[src/rtl/store_narrow.sv]
// store_narrow: writes byte/half/word stores into a 32-bit memory that has
// no byte enables. Sub-word stores read the word, merge the addressed lane
// and write it back. The FSM runs IDLE -> (READ -> MERGE ->) WRITE -> FIN.
// Optional feature macro: STORE_NARROW_OVF_CHECK_EN. When it is defined, ovf
// reports narrow stores whose data does not survive a sign-extension round
// trip. When it is undefined, ovf is tied to 0 and no check logic exists.
`timescale 1ns/1ps

module store_narrow #(
    parameter int ADDR_W = 32
) (
    input  logic              clk,
    input  logic              rst,
    input  logic              req_valid,
    output logic              req_ready,
    input  logic [ADDR_W-1:0] req_addr,
    input  logic [31:0]       req_data,
    input  logic [1:0]        req_size,
    output logic              done,
    output logic              err,
    output logic              ovf,
    output logic [ADDR_W-1:0] mem_addr,
    output logic              mem_re,
    input  logic [31:0]       mem_rdata,
    output logic              mem_we,
    output logic [31:0]       mem_wdata
);

    typedef enum logic [2:0] {
        S_IDLE  = 3'd0,
        S_READ  = 3'd1,
        S_MERGE = 3'd2,
        S_WRITE = 3'd3,
        S_FIN   = 3'd4
    } state_t;

    state_t state, state_next;

    // Request fields kept for the read-modify-write. Only the lane select,
    // the size and the low 16 data bits are needed once the request is
    // accepted. Word data goes straight to mem_wdata on accept.
    logic [1:0]  lane_hold;
    logic        half_hold;
    logic [15:0] data_hold;

    logic accept;
    logic req_err;
    logic req_word;

    logic              mem_re_next;
    logic              mem_we_next;
    logic [ADDR_W-1:0] mem_addr_next;
    logic [31:0]       mem_wdata_next;
    logic              done_next;
    logic              err_next;
    logic              ovf_next;

    // Replace the addressed lane(s) of the memory word with the narrow value.
    function automatic logic [31:0] merge_lane(input logic [31:0] word,
                                               input logic [15:0] val,
                                               input logic [1:0]  lane,
                                               input logic        is_half);
        logic [31:0] r;
        r = word;
        if (is_half) begin
            if (lane[1]) r[31:16] = val;
            else         r[15:0]  = val;
        end else begin
            case (lane)
                2'd0:    r[7:0]   = val[7:0];
                2'd1:    r[15:8]  = val[7:0];
                2'd2:    r[23:16] = val[7:0];
                default: r[31:24] = val[7:0];
            endcase
        end
        return r;
    endfunction

`ifdef STORE_NARROW_OVF_CHECK_EN
    logic ovf_hold;

    // True when sign-extending the narrow value would not give back the data.
    function automatic logic narrow_ovf(input logic [31:0] data,
                                        input logic [1:0]  size);
        logic signed [31:0] sx;
        logic               r;
        r = 1'b0;
        case (size)
            2'b00: begin
                sx = 32'(signed'(data[7:0]));
                r  = (sx != signed'(data));
            end
            2'b01: begin
                sx = 32'(signed'(data[15:0]));
                r  = (sx != signed'(data));
            end
            default: r = 1'b0;
        endcase
        return r;
    endfunction
`endif

    assign req_ready = (state == S_IDLE);
    assign accept    = req_valid && req_ready;
    assign req_word  = (req_size == 2'b10);
    assign req_err   = (req_size == 2'b11) ||
                       ((req_size == 2'b01) && req_addr[0]) ||
                       ((req_size == 2'b10) && (req_addr[1:0] != 2'b00));

    // State register.
    always_ff @(posedge clk or posedge rst) begin
        if (rst) state <= S_IDLE;
        else     state <= state_next;
    end

    // Next-state decode.
    always_comb begin
        state_next = state;
        case (state)
            S_IDLE: begin
                if (accept) begin
                    if (req_err)       state_next = S_FIN;
                    else if (req_word) state_next = S_WRITE;
                    else               state_next = S_READ;
                end
            end
            S_READ:  state_next = S_MERGE;
            S_MERGE: state_next = S_WRITE;
            S_WRITE: state_next = S_FIN;
            S_FIN:   state_next = S_IDLE;
            default: state_next = S_IDLE;
        endcase
    end

    // Output decode: values the registered outputs take at the next edge.
    always_comb begin
        mem_re_next    = 1'b0;
        mem_we_next    = 1'b0;
        mem_addr_next  = mem_addr;
        mem_wdata_next = mem_wdata;
        done_next      = 1'b0;
        err_next       = 1'b0;
        ovf_next       = 1'b0;
        case (state)
            S_IDLE: begin
                if (accept) begin
                    if (req_err) begin
                        done_next = 1'b1;
                        err_next  = 1'b1;
                    end else begin
                        mem_addr_next = {req_addr[ADDR_W-1:2], 2'b00};
                        if (req_word) begin
                            mem_we_next    = 1'b1;
                            mem_wdata_next = req_data;
                        end else begin
                            mem_re_next = 1'b1;
                        end
                    end
                end
            end
            S_MERGE: begin
                mem_wdata_next = merge_lane(mem_rdata, data_hold, lane_hold, half_hold);
                mem_we_next    = 1'b1;
            end
            S_WRITE: begin
                done_next = 1'b1;
`ifdef STORE_NARROW_OVF_CHECK_EN
                ovf_next  = ovf_hold;
`endif
            end
            default: ;
        endcase
    end

    // Registered outputs; reset drops the strobes asynchronously.
    always_ff @(posedge clk or posedge rst) begin
        if (rst) begin
            mem_re    <= 1'b0;
            mem_we    <= 1'b0;
            mem_addr  <= '0;
            mem_wdata <= '0;
            done      <= 1'b0;
            err       <= 1'b0;
            ovf       <= 1'b0;
        end else begin
            mem_re    <= mem_re_next;
            mem_we    <= mem_we_next;
            mem_addr  <= mem_addr_next;
            mem_wdata <= mem_wdata_next;
            done      <= done_next;
            err       <= err_next;
            ovf       <= ovf_next;
        end
    end

    // Latch the request fields on accept; they carry no reset.
    always_ff @(posedge clk) begin
        if (accept) begin
            lane_hold <= req_addr[1:0];
            half_hold <= (req_size == 2'b01);
            data_hold <= req_data[15:0];
`ifdef STORE_NARROW_OVF_CHECK_EN
            ovf_hold  <= narrow_ovf(req_data, req_size);
`endif
        end
    end

endmodule

[config.mk]
export PLATFORM = ihp-sg13g2
export DESIGN_NAME = store_narrow
export DESIGN_NICKNAME = d
export VERILOG_FILES = /design/src/rtl/store_narrow.sv
export SDC_FILE = /design/constraint.sdc
export NUM_CORES = 1
export LEC_CHECK = 0
export ABC_CLOCK_PERIOD_IN_PS = 4000
export BUFFER_PORTS_ARGS = -buffer_cell sg13g2_buf_4
export CAP_MARGIN = 5
export CORE_ASPECT_RATIO = 1.1
export CORE_UTILIZATION = 55
export DETAILED_ROUTE_END_ITERATION = 12
export GPL_TIMING_DRIVEN = 0
export PLACE_DENSITY = 0.88
export SETUP_SLACK_MARGIN = 0.15
export SLEW_MARGIN = 20
export SYNTH_ARGS = -nofsm -noshare
export SYNTH_HDL_FRONTEND = slang
export SYNTH_SLANG_ARGS = --single-unit
[constraint.sdc]
create_clock -name clk -period 4 [get_ports clk]
set_input_delay 0.2 -clock clk [delete_from_list [all_inputs] [get_ports clk]]
set_output_delay 0.2 -clock clk [all_outputs]
set_load 0.01 [all_outputs]
Word level (Yosys, flattened, before mapping)
Index checks and enable logic that the tools add are counted.
Storage, ports and cells
  word-level logic and storage cells: 61
  input port bits: 101
  output and inout port bits: 70
  register bits: 88
Operators by class
  eq/ne operators: 11
  bitwise logic cells: 1
  multiplexer cells: 27
  reductions and logical operators: 12
Operators by type and width (count)
  two-way mux 32 bit: 4
  one-hot mux 32 bit (2 select lines): 1
  two-way mux 16 bit: 2
  two-way mux 8 bit: 4
  one-hot mux 3 bit (4 select lines): 1
  two-way mux 1 bit: 10
  == test 2 bit, second input constant: 3
  == test 3 x 2 -> 1 bit, second input constant: 2
  two-way mux 3 bit: 2
  == test 2 x 1 -> 1 bit, second input constant: 2
  != test 2 x 1 -> 1 bit, second input constant: 2
  one-hot mux 1 bit (2 select lines): 2
  AND reduction 4 bit: 1
  nonzero test 2 bit: 2
  == test 3 x 1 -> 1 bit, second input constant: 1
  logical AND 1 bit: 3
  zero test 3 bit: 1
  AND reduction 3 bit: 1
  OR reduction 3 bit: 1
  zero test 2 bit: 1
  logical OR 1 bit: 2
  two-way mux 2 bit: 1
  != test 2 bit, second input constant: 1
  NOT 1 bit: 1

Logic depth before layout (Yosys ltp)
Gate-level depths: netlist (run 1).
  depth after elaboration: 7
  depth in mapped cells: 7
  depth with buffers taken out: 4

Worst setup path after synthesis (run 1)
No wires, ideal clock.
  kind: register to register
  start: reg state[1]
  end: reg mem_addr[10]
  stages on the path, launching flop included: 8
  clock period less this slack: 1.118 ns
  setup slack: 2.882 ns
  path buffers: 3
  library setup time: 0.122 ns
  arrival time: 0.996 ns
  required time: 3.878 ns
  cell sequence: dfrbpq_1 > buf_4 > nor3_1 > nand2_1 > buf_4 > nor2_2 > buf_8 > mux2_1
Between the ends
  longest elaborated chain between the ends: 3
Ends and longest elaborated chain
  from (decl): line 37  | state_t state, state_next;
  from (signal assigned): line 113  | else state <= state_next;
  zero test 3 bit *: line 103  | assign req_ready = (state == S_IDLE);
  net req_ready: line 15  | output logic req_ready,
  logical AND 1 bit: line 104  | assign accept = req_valid && req_ready;
  AND reduction 3 bit (no line) *
  to (signal assigned): line 188  | mem_addr <= mem_addr_next;
  to (decl): line 22  | output logic [ADDR_W-1:0] mem_addr,
The timed path passes the listed nets; every way through them passes the cells marked *.
A chain may end at the register's enable or synchronous reset.

Final worst setup path (run 1)
  start: reg state[1]
  end: reg mem_addr[17]
Between the ends
  longest elaborated chain between the ends: 3
Ends and longest elaborated chain (line)
  zero test 3 bit *: 103, 144
  logical AND 1 bit: 104
  AND reduction 3 bit (no line) *
Every way passes the cells marked *; elsewhere a longest branch is shown, timed or not.

==> results.md, run 1 <==
- CTS Hold Bufs: 0
- Worst EP required: 4.22 ns
- First-pass DRT Iterations: 4
- Number of DRC markers in iteration 0: 435
- Most common cell in the netlist: dfrbpq_1
- Fin util: 0.812
- Final ANT Viol Nets: 0
- Max VDD drop: 4.31 mV
- Post-route setup slack: 2.19 ns
- Row cnt: 32
- Fin crit period: 1.81 ns
- CORE AREA: 13600 um2
- PD cells: ~360 nW/um2
- Post-synthesis xor/xnor area fraction: 0
- Switching Share: 0.279
- Crit. End Element: register
- WS Path Type: register to register
- Final Slew Violations: 0
- Final wirelength: 20500 um
- Mux contribution to synthesized area: 0.103
- Failing checks: max-fanout violations
- Nets@finish: 756
- Synth area leaders: dfrbpq_1 (56%), mux2_1 (10%), nand3_1 (6.6%)
- Max-slew headroom at the worst pin: 0.895
- Antenna diodes: 0
- Ys flop type: dfrbpq_1
- Clock power share: 0.135
- Fin crit share: 0.452
- Routed WL per cell: 31.0 um
- Final Hold Fails: 0
- Post-DP HPWL: 17000 um
- Clock Skew: 0.00500 ns
- Post-synthesis compound-gate area fraction: 0.127
- # Taps: 0
- # IOs: 171
- Yosys Warn Count: 1
- Synth area leader: dfrbpq_1
- Vias/cell: 6.08
- Initial antenna violation count: 0
- Fmax: 0.553 GHz
- Critical path cell sequence: buf_4 > buf_1 > nor3_1 > nand2_1 > buf_4 > buf_1 > nor2_2 > buf_8 > buf_1 > mux2_1
- Worst hold path type: primary input to register
- Max-fanout violation count: 1
- TNS Setup: 0 ns
- Vias: about 4000
- NetSw: approximately 1.1 mW
- Leading cell types by count after synthesis: dfrbpq_1 (88), nand3_1 (56), mux2_1 (44), nand2_1 (34), o21ai_1 (33)
- Crit Path Max Fanout: 8
- Place WS: 2.20 ns
- Final Setup Violations: 0
- Global-route wire length before repair: 31100 um
- Worst stage delay on the critical path: 0.22 ns
- CTS Buf Count: 17
- Power share of the sequential group: 0.496
- CTS tree: built
- CP Data Arrival Time: 2.03 ns
- Post-CTS Resized: 0
- Combinational power share: 0.369
- Library cells used by synthesis: 27
- Vias in the first global route: between 4000 and 5000
- # clock sinks: 88
- Post-synthesis simple-gate area fraction: 0.150
- CP max-delay cell: buf_1
- Gate Count Post-Synth: 408
- Initial Utilization: 0.569
- Share of cells above drive strength 1: 0.300
- Leak: 263 nW
- Largest net degree at the start of global routing: 17
- Area Overhead vs Synth: 42.7%
- Worst Hold Slack: 0.0344 ns
- Outcome: finished with violations
- Internal Power: 2.86 mW
- Largest family of logic cells by synthesized area: simple AND/OR/NAND/NOR gates
- Syn Area/Cell: 19.0 um2
- Slew @ Worst Pin: 0.263 ns
- Flops & latches, synth: 88
- Post-synthesis sequential area ratio: 0.557
- Global route overflow: 0
- Critical Path Source Type: register
- Die width: 148 um
- Tot GR Track Use: 0.119
- Most common cell on crit path: buf_1
- # DRC: 0
- DIE AREA: 23600 um2
- Die height: 159 um
- Clock root buffer: buf_4
- Clock Latency Late Sink: 0.34 ns
- Clock Path Buffers: 2
- Reg clk slew, reported paths: ~0.030 ns
- GP Congestion: around 0.56
- Port bufs: 167
- Share of the synthesized area in the top cell type: 0.557
- Post CTS Setup Buffer Count: 0
- H-tree Lvls: 4
- Synth Cell Area: 7730 um2
- Max cap viols: 0
- RSZ-0062 raised after global routing: false
-- cell type report --
| class | instances | area, um2 |
|---|---|---|
| flip-flops and latches | 88 | 4310 |
| inverters | 23 | 125 |
| clock inverters | 8 | 43.5 |
| tie cells | 22 | 160 |
| fillers | 502 | 2550 |
| clock buffers | 17 | 392 |
| multi-input cells | 262 | 2940 |
| repair buffers | 208 | 2720 |
| plain buffers | 33 | 343 |
-- kinds of logic (layout without fill, tap and decap cells) --
logic type,count (synthesis),count (layout)
AND/OR/NAND/NOR,131,131
flip-flops,88,88
AO/OA/AOI/OAI,87,87
buffers and inverters,56,289
multiplexers,44,44
other,2,22
-- through the flow --
step / area [um2] / power (mW) / std cells
floorplan: 7880 / 2.67 / 428
global placement: 10300 / 3.31 / 595
detailed placement: 10600 / 3.42 / 636
CTS: 11000 / 3.97 / 661
global route: 11000 / 4.16 / 661
finish: 11000 / 3.96 / 661
-- final timing paths --
path                                    start            end  slack [ns]  depth (start not counted)
worst max-delay path                 state[1]   mem_addr[17]        2.19                         10
worst min-delay path             req_data[31]  mem_wdata[31]        0.03                          3
worst max register to register       state[1]   mem_addr[17]        2.19                         10
worst min register to register  mem_wdata[30]  mem_wdata[30]        0.29                          2
max in group asynchronous                 rst   mem_addr[25]        2.94                          7
min in group asynchronous                 rst   mem_wdata[4]        0.34                          4
-- state kept, by name, summed over array words and instances (netlist names) --
name	flops
state	3
half_hold	1
done	1
mem_addr	30
err	1
mem_re	1
lane_hold	2
mem_wdata	32
data_hold	16
mem_we	1
-- per-layer routing --
layer | vias up | track usage | wire (um)
Metal5 | - | 0 | 0
Metal4 | 0 | 0.00438 | 1210
Metal2 | 1859 | 0.305 | 10200
Metal1 | 2005 | - | -
Metal3 | 158 | 0.180 | 9120
-- power groups by stage --
stage,logic [mW],clock network (mW),registers [mW]
final,1.46,0.536,1.96
after global routing,1.58,0.581,2.00
after CTS,1.47,0.543,1.96
after detailed placement,1.46,0,1.97
after global placement,1.35,0,1.96
after floorplan,0.689,0,1.98
-- cell usage in the layout, fill, tap and decap left out --
master / instances
nand4_1: 4
and2_1: 2
nor2_2: 1
tielo: 3
buf_2: 4
dfrbpq_1: 88
nor3_1: 4
a21oi_1: 10
or2_1: 5
a22oi_1: 1
tiehi: 19
nand2b_1: 6
buf_1: 63
or3_2: 1
buf_4: 170
nor2_1: 6
buf_8: 21
nand2_1: 34
a221oi_1: 20
mux2_1: 44
inv_1: 31
nor2b_1: 7
nand3b_1: 4
o21ai_1: 33
a21o_1: 23
nand3_1: 56
nor4_2: 1
-- worst max-delay path, delay by kind of cell, from the launching register on --
family,cells,cell delay (ns)
buffers and inverters,6,0.84
flip-flops,1,0.17
multiplexers,1,0.22
AND/OR/NAND/NOR,3,0.46
No activity file was read; power rests on OpenSTA's default activity.
==> inputs of run 2 (changes only) <==
ABC_CLOCK_PERIOD_IN_PS = 1600   (was 4000)
CORE_UTILIZATION = 46   (was 55)
PLACE_DENSITY = 0.78   (was 0.88)
clock period = 1.6 ns   (was 4 ns; I/O delays follow)
==> run 2 against run 1 <==
Against the previous run: the run still ends with max-fanout violations unresolved; flip-flop and latch count did not move; register-to-register slack got worse by 2.0 ns; cell count rose by 12%; routed wire length rose by 14%; design area rose by 12%; clock skew rose by 0.00093 ns; critical path depth rose by 1; non-clock buffer count rose by 77; critical path type unchanged.
==> results.md, run 2 (synthesis results as in run 1) <==
- Outcome: finished with violations
- Failing checks: max-fanout violations
- Clock Skew: 0.00593 ns (+0.000933 ns)
- Crit. End Element: register
- TNS Setup: 0 ns (unchanged)
- Clock Latency Late Sink: 0.34 ns (about the same)
- Critical path cell sequence: buf_4 > buf_4 > nor3_2 > nand2_1 > buf_4 > buf_4 > nor2_2 > buf_8 > buf_8 > buf_8 > mux2_1
- Highest-count cells in the layout ignoring fill and taps: buf_4 (174), dfrbpq_1 (88), dlygate4sd3_1 (72), nand3_1 (56), buf_1 (51)
- Die width: 159 um (+7.1%)
- Tot GR Track Use: 0.115 (-0.00386)
- Share of cells above drive strength 1: 0.295 (-0.00415)
- Worst Hold Slack: 0.0244 ns (-0.0100 ns)
- Area Overhead vs Synth: 60.0%
- CP max-delay cell: mux2_1
- Reg with most FFs: mem_wdata
- Final Setup Violations: 0 (unchanged)
- Max reg flops: 32 (unchanged)
- Antenna diodes: 0 (unchanged)
- Initial Utilization: 0.474 (-0.0954)
- PD cells: 827 nW/um2 (+130%)
- Slew @ Worst Pin: 0.270 ns (+0.00701 ns)
- Fin util: 0.758 (-0.0543)
- GP Congestion: 0.579 (+4.2%)
- Die height: 171 um (+7.3%)
- Max-slew headroom at the worst pin: 0.892 (-0.00280)
- Layout filler cell count: 649 (+29%)
- # DRC: 0 (unchanged)
- Routed WL per cell: 31.6 um (+1.7%)
- Multi-input gate area in the final layout: 2950 um2 (+0.37%)
- Most common cell on crit path: buf_4
- Vias in the first global route: 4590 (+11%)
- Critical Path Source Type: register
- Leak: 377 nW (+43%)
- Place WS: -0.192 ns (-2.40 ns)
- Worst hold path type: primary input to register
- # clock sinks: 88 (unchanged)
- Final Hold Fails: 0 (unchanged)
- Final Slew Violations: 0 (unchanged)
- Vias: 4322 (+7.5%)
- Final Cell Area: 12400 um2 (+12%)
- Crit Path Max Fanout: 8 (unchanged)
- # IOs: 171 (unchanged)
- Vias/cell: 5.86 (-3.8%)
- Post-DP HPWL: 17300 um (+1.8%)
- CTS Buf Count: 17 (unchanged)
- Post-route setup slack: 0.236 ns (-1.95 ns)
- CORE AREA: 16300 um2 (+20%)
- Port bufs: 167 (unchanged)
- Final wirelength: 23300 um (+14%)
- Largest regs: mem_wdata (32), mem_addr (30), data_hold (16)
- Max cap viols: 0 (unchanged)
- Reg clk slew, reported paths: 0.04 ns (about the same)
- Row cnt: 35 (+9.4%)
- Fin crit share: 0.853 (+0.400)
- Post-Layout Cell Count: 738 (+12%)
- Initial antenna violation count: 0 (unchanged)
- Final ANT Viol Nets: 0 (unchanged)
- RSZ-0062 raised after global routing: false
- Clock Path Buffers: 2 (unchanged)
- Final Power: 10.2 mW (+160%)
- Worst stage delay on the critical path: 0.19 ns (-0.03 ns)
- Number of placed instances, taps included: 635 (-0.16%)
- Register area: 4310 um2 (unchanged)
- Most common cell after layout, fill and taps aside: buf_4
- Fmax: 0.733 GHz (+33%)
- CTS tree: built
- Fin crit period: 1.36 ns (-0.445 ns)
- First-pass DRT Iterations: 4 (unchanged)
- Global-route wire length before repair: 34700 um (+12%)
- H-tree Lvls: 4 (unchanged)
- Max-fanout violation count: 1 (unchanged)
- WS Path Type: register to register
- CP Data Arrival Time: 1.58 ns (-0.45 ns)
- Largest net degree at the start of global routing: 17 (unchanged)
- Number of DRC markers in iteration 0: 265 (-39%)
- Clock root buffer: buf_4
- DIE AREA: 27100 um2 (+15%)
- Worst EP required: 1.81 ns (-2.41 ns)
- Max VDD drop: 27.0 mV (+530%)
- Global route overflow: 0 (unchanged)
- Nets@finish: 833 (+10%)
- # Taps: 0 (unchanged)
- Placed Area: 10600 um2 (about the same)
-- run 2: repair_timing --
action,4_1_cts,5_1_grt
pin swaps,1,3
hold buffers,71,1
gates resized for setup,12,14
setup buffers,1,5
endpoints found under the setup margin,59,56
hold endpoints to repair,80,1
-- run 2: area by class of cell --
type	count	area share
Inverter	23	0.0103
Clock inverter	8	0.00352
Sequential cell	88	0.348
Timing Repair Buffer	285	0.327
Multi-Input combinational cell	262	0.238
Buffer	33	0.0277
Clock buffer	17	0.0317
Tie cell	22	0.0129
-- run 2: path summary, 6_finish.rpt --
| path | from | depth (start not counted) | slack [ns] | endpoint |
|---|---|---|---|---|
| max in group asynchronous | rst | 6 | 0.74 | mem_addr[20] |
| worst min-delay path | mem_rdata[29] | 4 | 0.02 | mem_wdata[29] |
| worst min register to register | data_hold[8] | 2 | 0.29 | data_hold[8] |
| min in group asynchronous | rst | 3 | 0.14 | mem_wdata[29] |
| worst max-delay path | state[1] | 11 | 0.24 | mem_addr[15] |
| worst max register to register | state[1] | 11 | 0.24 | mem_addr[15] |
-- run 2: power breakdown --
part	switching, mW	internal, mW
Sequential	0.479	4.47
Clock	0.579	0.769
Combinational	1.85	2.09
Total	2.90	7.33
-- run 2: metal layers --
layer | wire length [um] | vias up | track usage
Metal1 | - | 2154 | -
Metal2 | 12100 | 2049 | 0.303
Metal3 | 10400 | 119 | 0.174
Metal4 | 799 | 0 | 0.00103
Metal5 | 0 | - | 0
-- run 2: worst max-delay path, delay by kind of cell, from the launching register on --
family | cells | cell delay, ns
simple gates | 3 | 0.27
buf+inv | 7 | 0.61
flops | 1 | 0.17
mux | 1 | 0.19
==> inputs of run 3 (changes only) <==
CORE_MARGIN = 17   (was unset)
CORE_UTILIZATION = 44   (was 46)
PLACE_DENSITY = 0.75   (was 0.78)
==> run 3 against run 2 <==
Against the previous run: the run still ends with max-fanout violations unresolved; power shrank 1.2%; clock power about the same; die area up 2.3%; critical path depth stayed put; design area is 0.56% lower; register-to-register slack about the same; sequential power hardly changed; routed wire length shrank 3.3%; largest cell class unchanged.
==> results.md, run 3 (synthesis results as in run 1) <==
- Outcome: finished with violations
- Failing checks: max-fanout violations
- CP Data Arrival Time: 1.58 ns (about the same)
- Layout filler cell count: 735 (+13%)
- Crit Path Max Fanout: 8 (unchanged)
- Largest regs: mem_wdata (32), mem_addr (30), data_hold (16)
- Vias: 4224 (-2.3%)
- Clock root buffer: buf_4
- Routed WL per cell: 30.7 um (-2.8%)
- Reg with most FFs: mem_wdata
- Power share of the sequential group: 0.487 (+0.004)
- Place WS: -0.230 ns (-0.0377 ns)
- Slew @ Worst Pin: 0.257 ns (-0.0133 ns)
- Fin crit period: 1.36 ns (-0.00233 ns)
- Combinational power share: 0.381 (-0.004)
- Fin crit share: 0.851 (-0.00146)
- Final Slew Violations: 0 (unchanged)
- Clock Skew: 0.00453 ns (-0.00140 ns)
- # clock sinks: 88 (unchanged)
- GP Congestion: 0.554 (-4.3%)
- Switching Share: 0.279 (-0.00512)
- Global-route wire length before repair: 34100 um (-1.5%)
- NetSw: 2.82 mW (-3.0%)
- Metal2 WL: 12000 um (-0.77%)
- Worst hold path type: primary input to register
- Max reg flops: 32 (unchanged)
- Worst EP required: 1.82 ns (about the same)
- Final ANT Viol Nets: 0 (unchanged)
- Post-route setup slack: 0.238 ns (+0.00233 ns)
- Antenna diodes: 0 (unchanged)
- Vias in the first global route: 4482 (-2.4%)
- Reg clk slew, reported paths: 0.03 ns (about the same)
- Max VDD drop: 13.7 mV (-49%)
- Row cnt: 36 (+2.9%)
- Max cap viols: 0 (unchanged)
- Highest-count cells in the layout ignoring fill and taps: buf_4 (175), dfrbpq_1 (88), dlygate4sd3_1 (71), nand3_1 (56), buf_1 (50)
- H-tree Lvls: 4 (unchanged)
- Max-slew headroom at the worst pin: 0.898 (+0.00532)
- Share of cells above drive strength 1: 0.293 (-0.00248)
- Final wirelength: 22500 um (-3.3%)
- Number of DRC markers in iteration 0: 284 (+7.2%)
- WS Path Type: register to register
- PD cells: 822 nW/um2 (-0.63%)
- DIE AREA: 27800 um2 (+2.3%)
- Final Setup Violations: 0 (unchanged)
- Global route overflow: 0 (unchanged)
- # DRC: 0 (unchanged)
- CORE AREA: 17100 um2 (+4.9%)
- Crit. End Element: register
- Die height: 173 um (+1.2%)
- Leak: 426 nW (+13%)
- Clock power share: 0.133 (about the same)
- Most common cell after layout, fill and taps aside: buf_4
- Final Power: 10.1 mW (-1.2%)
- RSZ-0062 raised after global routing: false
- Port bufs: 167 (unchanged)
- Clock Latency Late Sink: 0.34 ns (about the same)
- Initial Utilization: 0.452 (-0.0220)
- # Taps: 0 (unchanged)
- Largest net degree at the start of global routing: 17 (unchanged)
- Post-DP HPWL: 17100 um (-1.2%)
- Clock Path Buffers: 2 (unchanged)
- Die width: 160 um (+1.1%)
- Critical Path Source Type: register
- Area Overhead vs Synth: 59.1%
- Tot GR Track Use: 0.110 (-0.00473)
- Internal Power: 7.30 mW (-0.48%)
- Fin util: 0.719 (-0.0391)
- Metal4 wire len: 751 um (-6.0%)
- CTS Buf Count: 17 (unchanged)
- Max-fanout violation count: 1 (unchanged)
- Initial antenna violation count: 0 (unchanged)
- First-pass DRT Iterations: 5 (+1)
- Vias/cell: 5.75 (-1.7%)
- Metal3 routed WL: 9750 um (-6.3%)
- CTS tree: built
- # IOs: 171 (unchanged)
- Fmax: 0.734 GHz (+0.17%)
- Nets@finish: 829 (-0.48%)
- Final Hold Fails: 0 (unchanged)
## run 3: area by class of cell
cell class	instances	area [um2]	share of cell area
multi-input combinational	262	2950	0.240
clock buffer	17	392	0.0319
buffer	33	343	0.0279
tie	22	160	0.0130
clock inverter	8	43.5	0.00354
inverter	23	127	0.0103
sequential	88	4310	0.350
timing repair buffer	281	3980	0.323
## run 3: final timing paths
path                       slack [ns]  depth (start not counted)         start       endpoint
max                              0.24                         11      state[1]    mem_addr[3]
min                              0.01                          3  mem_rdata[8]   mem_wdata[8]
max reg2reg                      0.24                         11      state[1]    mem_addr[3]
min reg2reg                      0.30                          2  data_hold[8]   data_hold[8]
max in group asynchronous        0.93                          5           rst    mem_addr[2]
min in group asynchronous        0.10                          3           rst  mem_wdata[22]
## run 3: critical path, stage by stage (launching register included)
cell,delay (ns)
dfrbpq_1,0.17
buf_4,0.07
buf_4,0.09
nor3_2,0.11
nand2_1,0.08
buf_4,0.09
buf_4,0.11
nor2_2,0.08
buf_8,0.09
buf_8,0.07
buf_4,0.12
mux2_1,0.17
## run 3: timing repair
action                                 in CTS  in global routing
pin swaps                                   1                  2
hold buffers                               71                  0
setup endpoints to repair                  58                 50
endpoints found under the hold margin      80                  0
setup buffers                               1                  2
gates resized for setup                    12                 10
## run 3: through the flow
stage          hold slack [ns]  instance area (um2)  std cells  setup TNS (ns)
4_1_cts                0.00831                12300        732               0
3_3_place_gp             0.261                10300        595               0
6_report                0.0120                12300        734               0
5_1_grt                0.00142                12300        734               0
2_1_floorplan            0.189                 7880        428               0
3_5_place_dp             0.265                10600        635           -5.40
## run 3: power groups by stage
| stage | Combinational, mW | Clock (mW) | Sequential, mW |
|---|---|---|---|
| 2_1_floorplan | 1.72 | 0 | 4.95 |
| 3_3_place_gp | 3.44 | 0 | 4.89 |
| 3_5_place_dp | 3.61 | 0 | 4.92 |
| 4_1_cts | 3.79 | 1.36 | 4.90 |
| 5_1_grt | 4.18 | 1.45 | 5.00 |
| 6_report | 3.85 | 1.34 | 4.92 |
## run 3: routing by layer
metal,up-vias,share of wire,global-route usage
Metal1,2146,-,-
Metal2,1962,0.53,0.285
Metal3,111,0.43,0.167
Metal4,5,0.033,0.00274
Metal5,-,0.0012,0
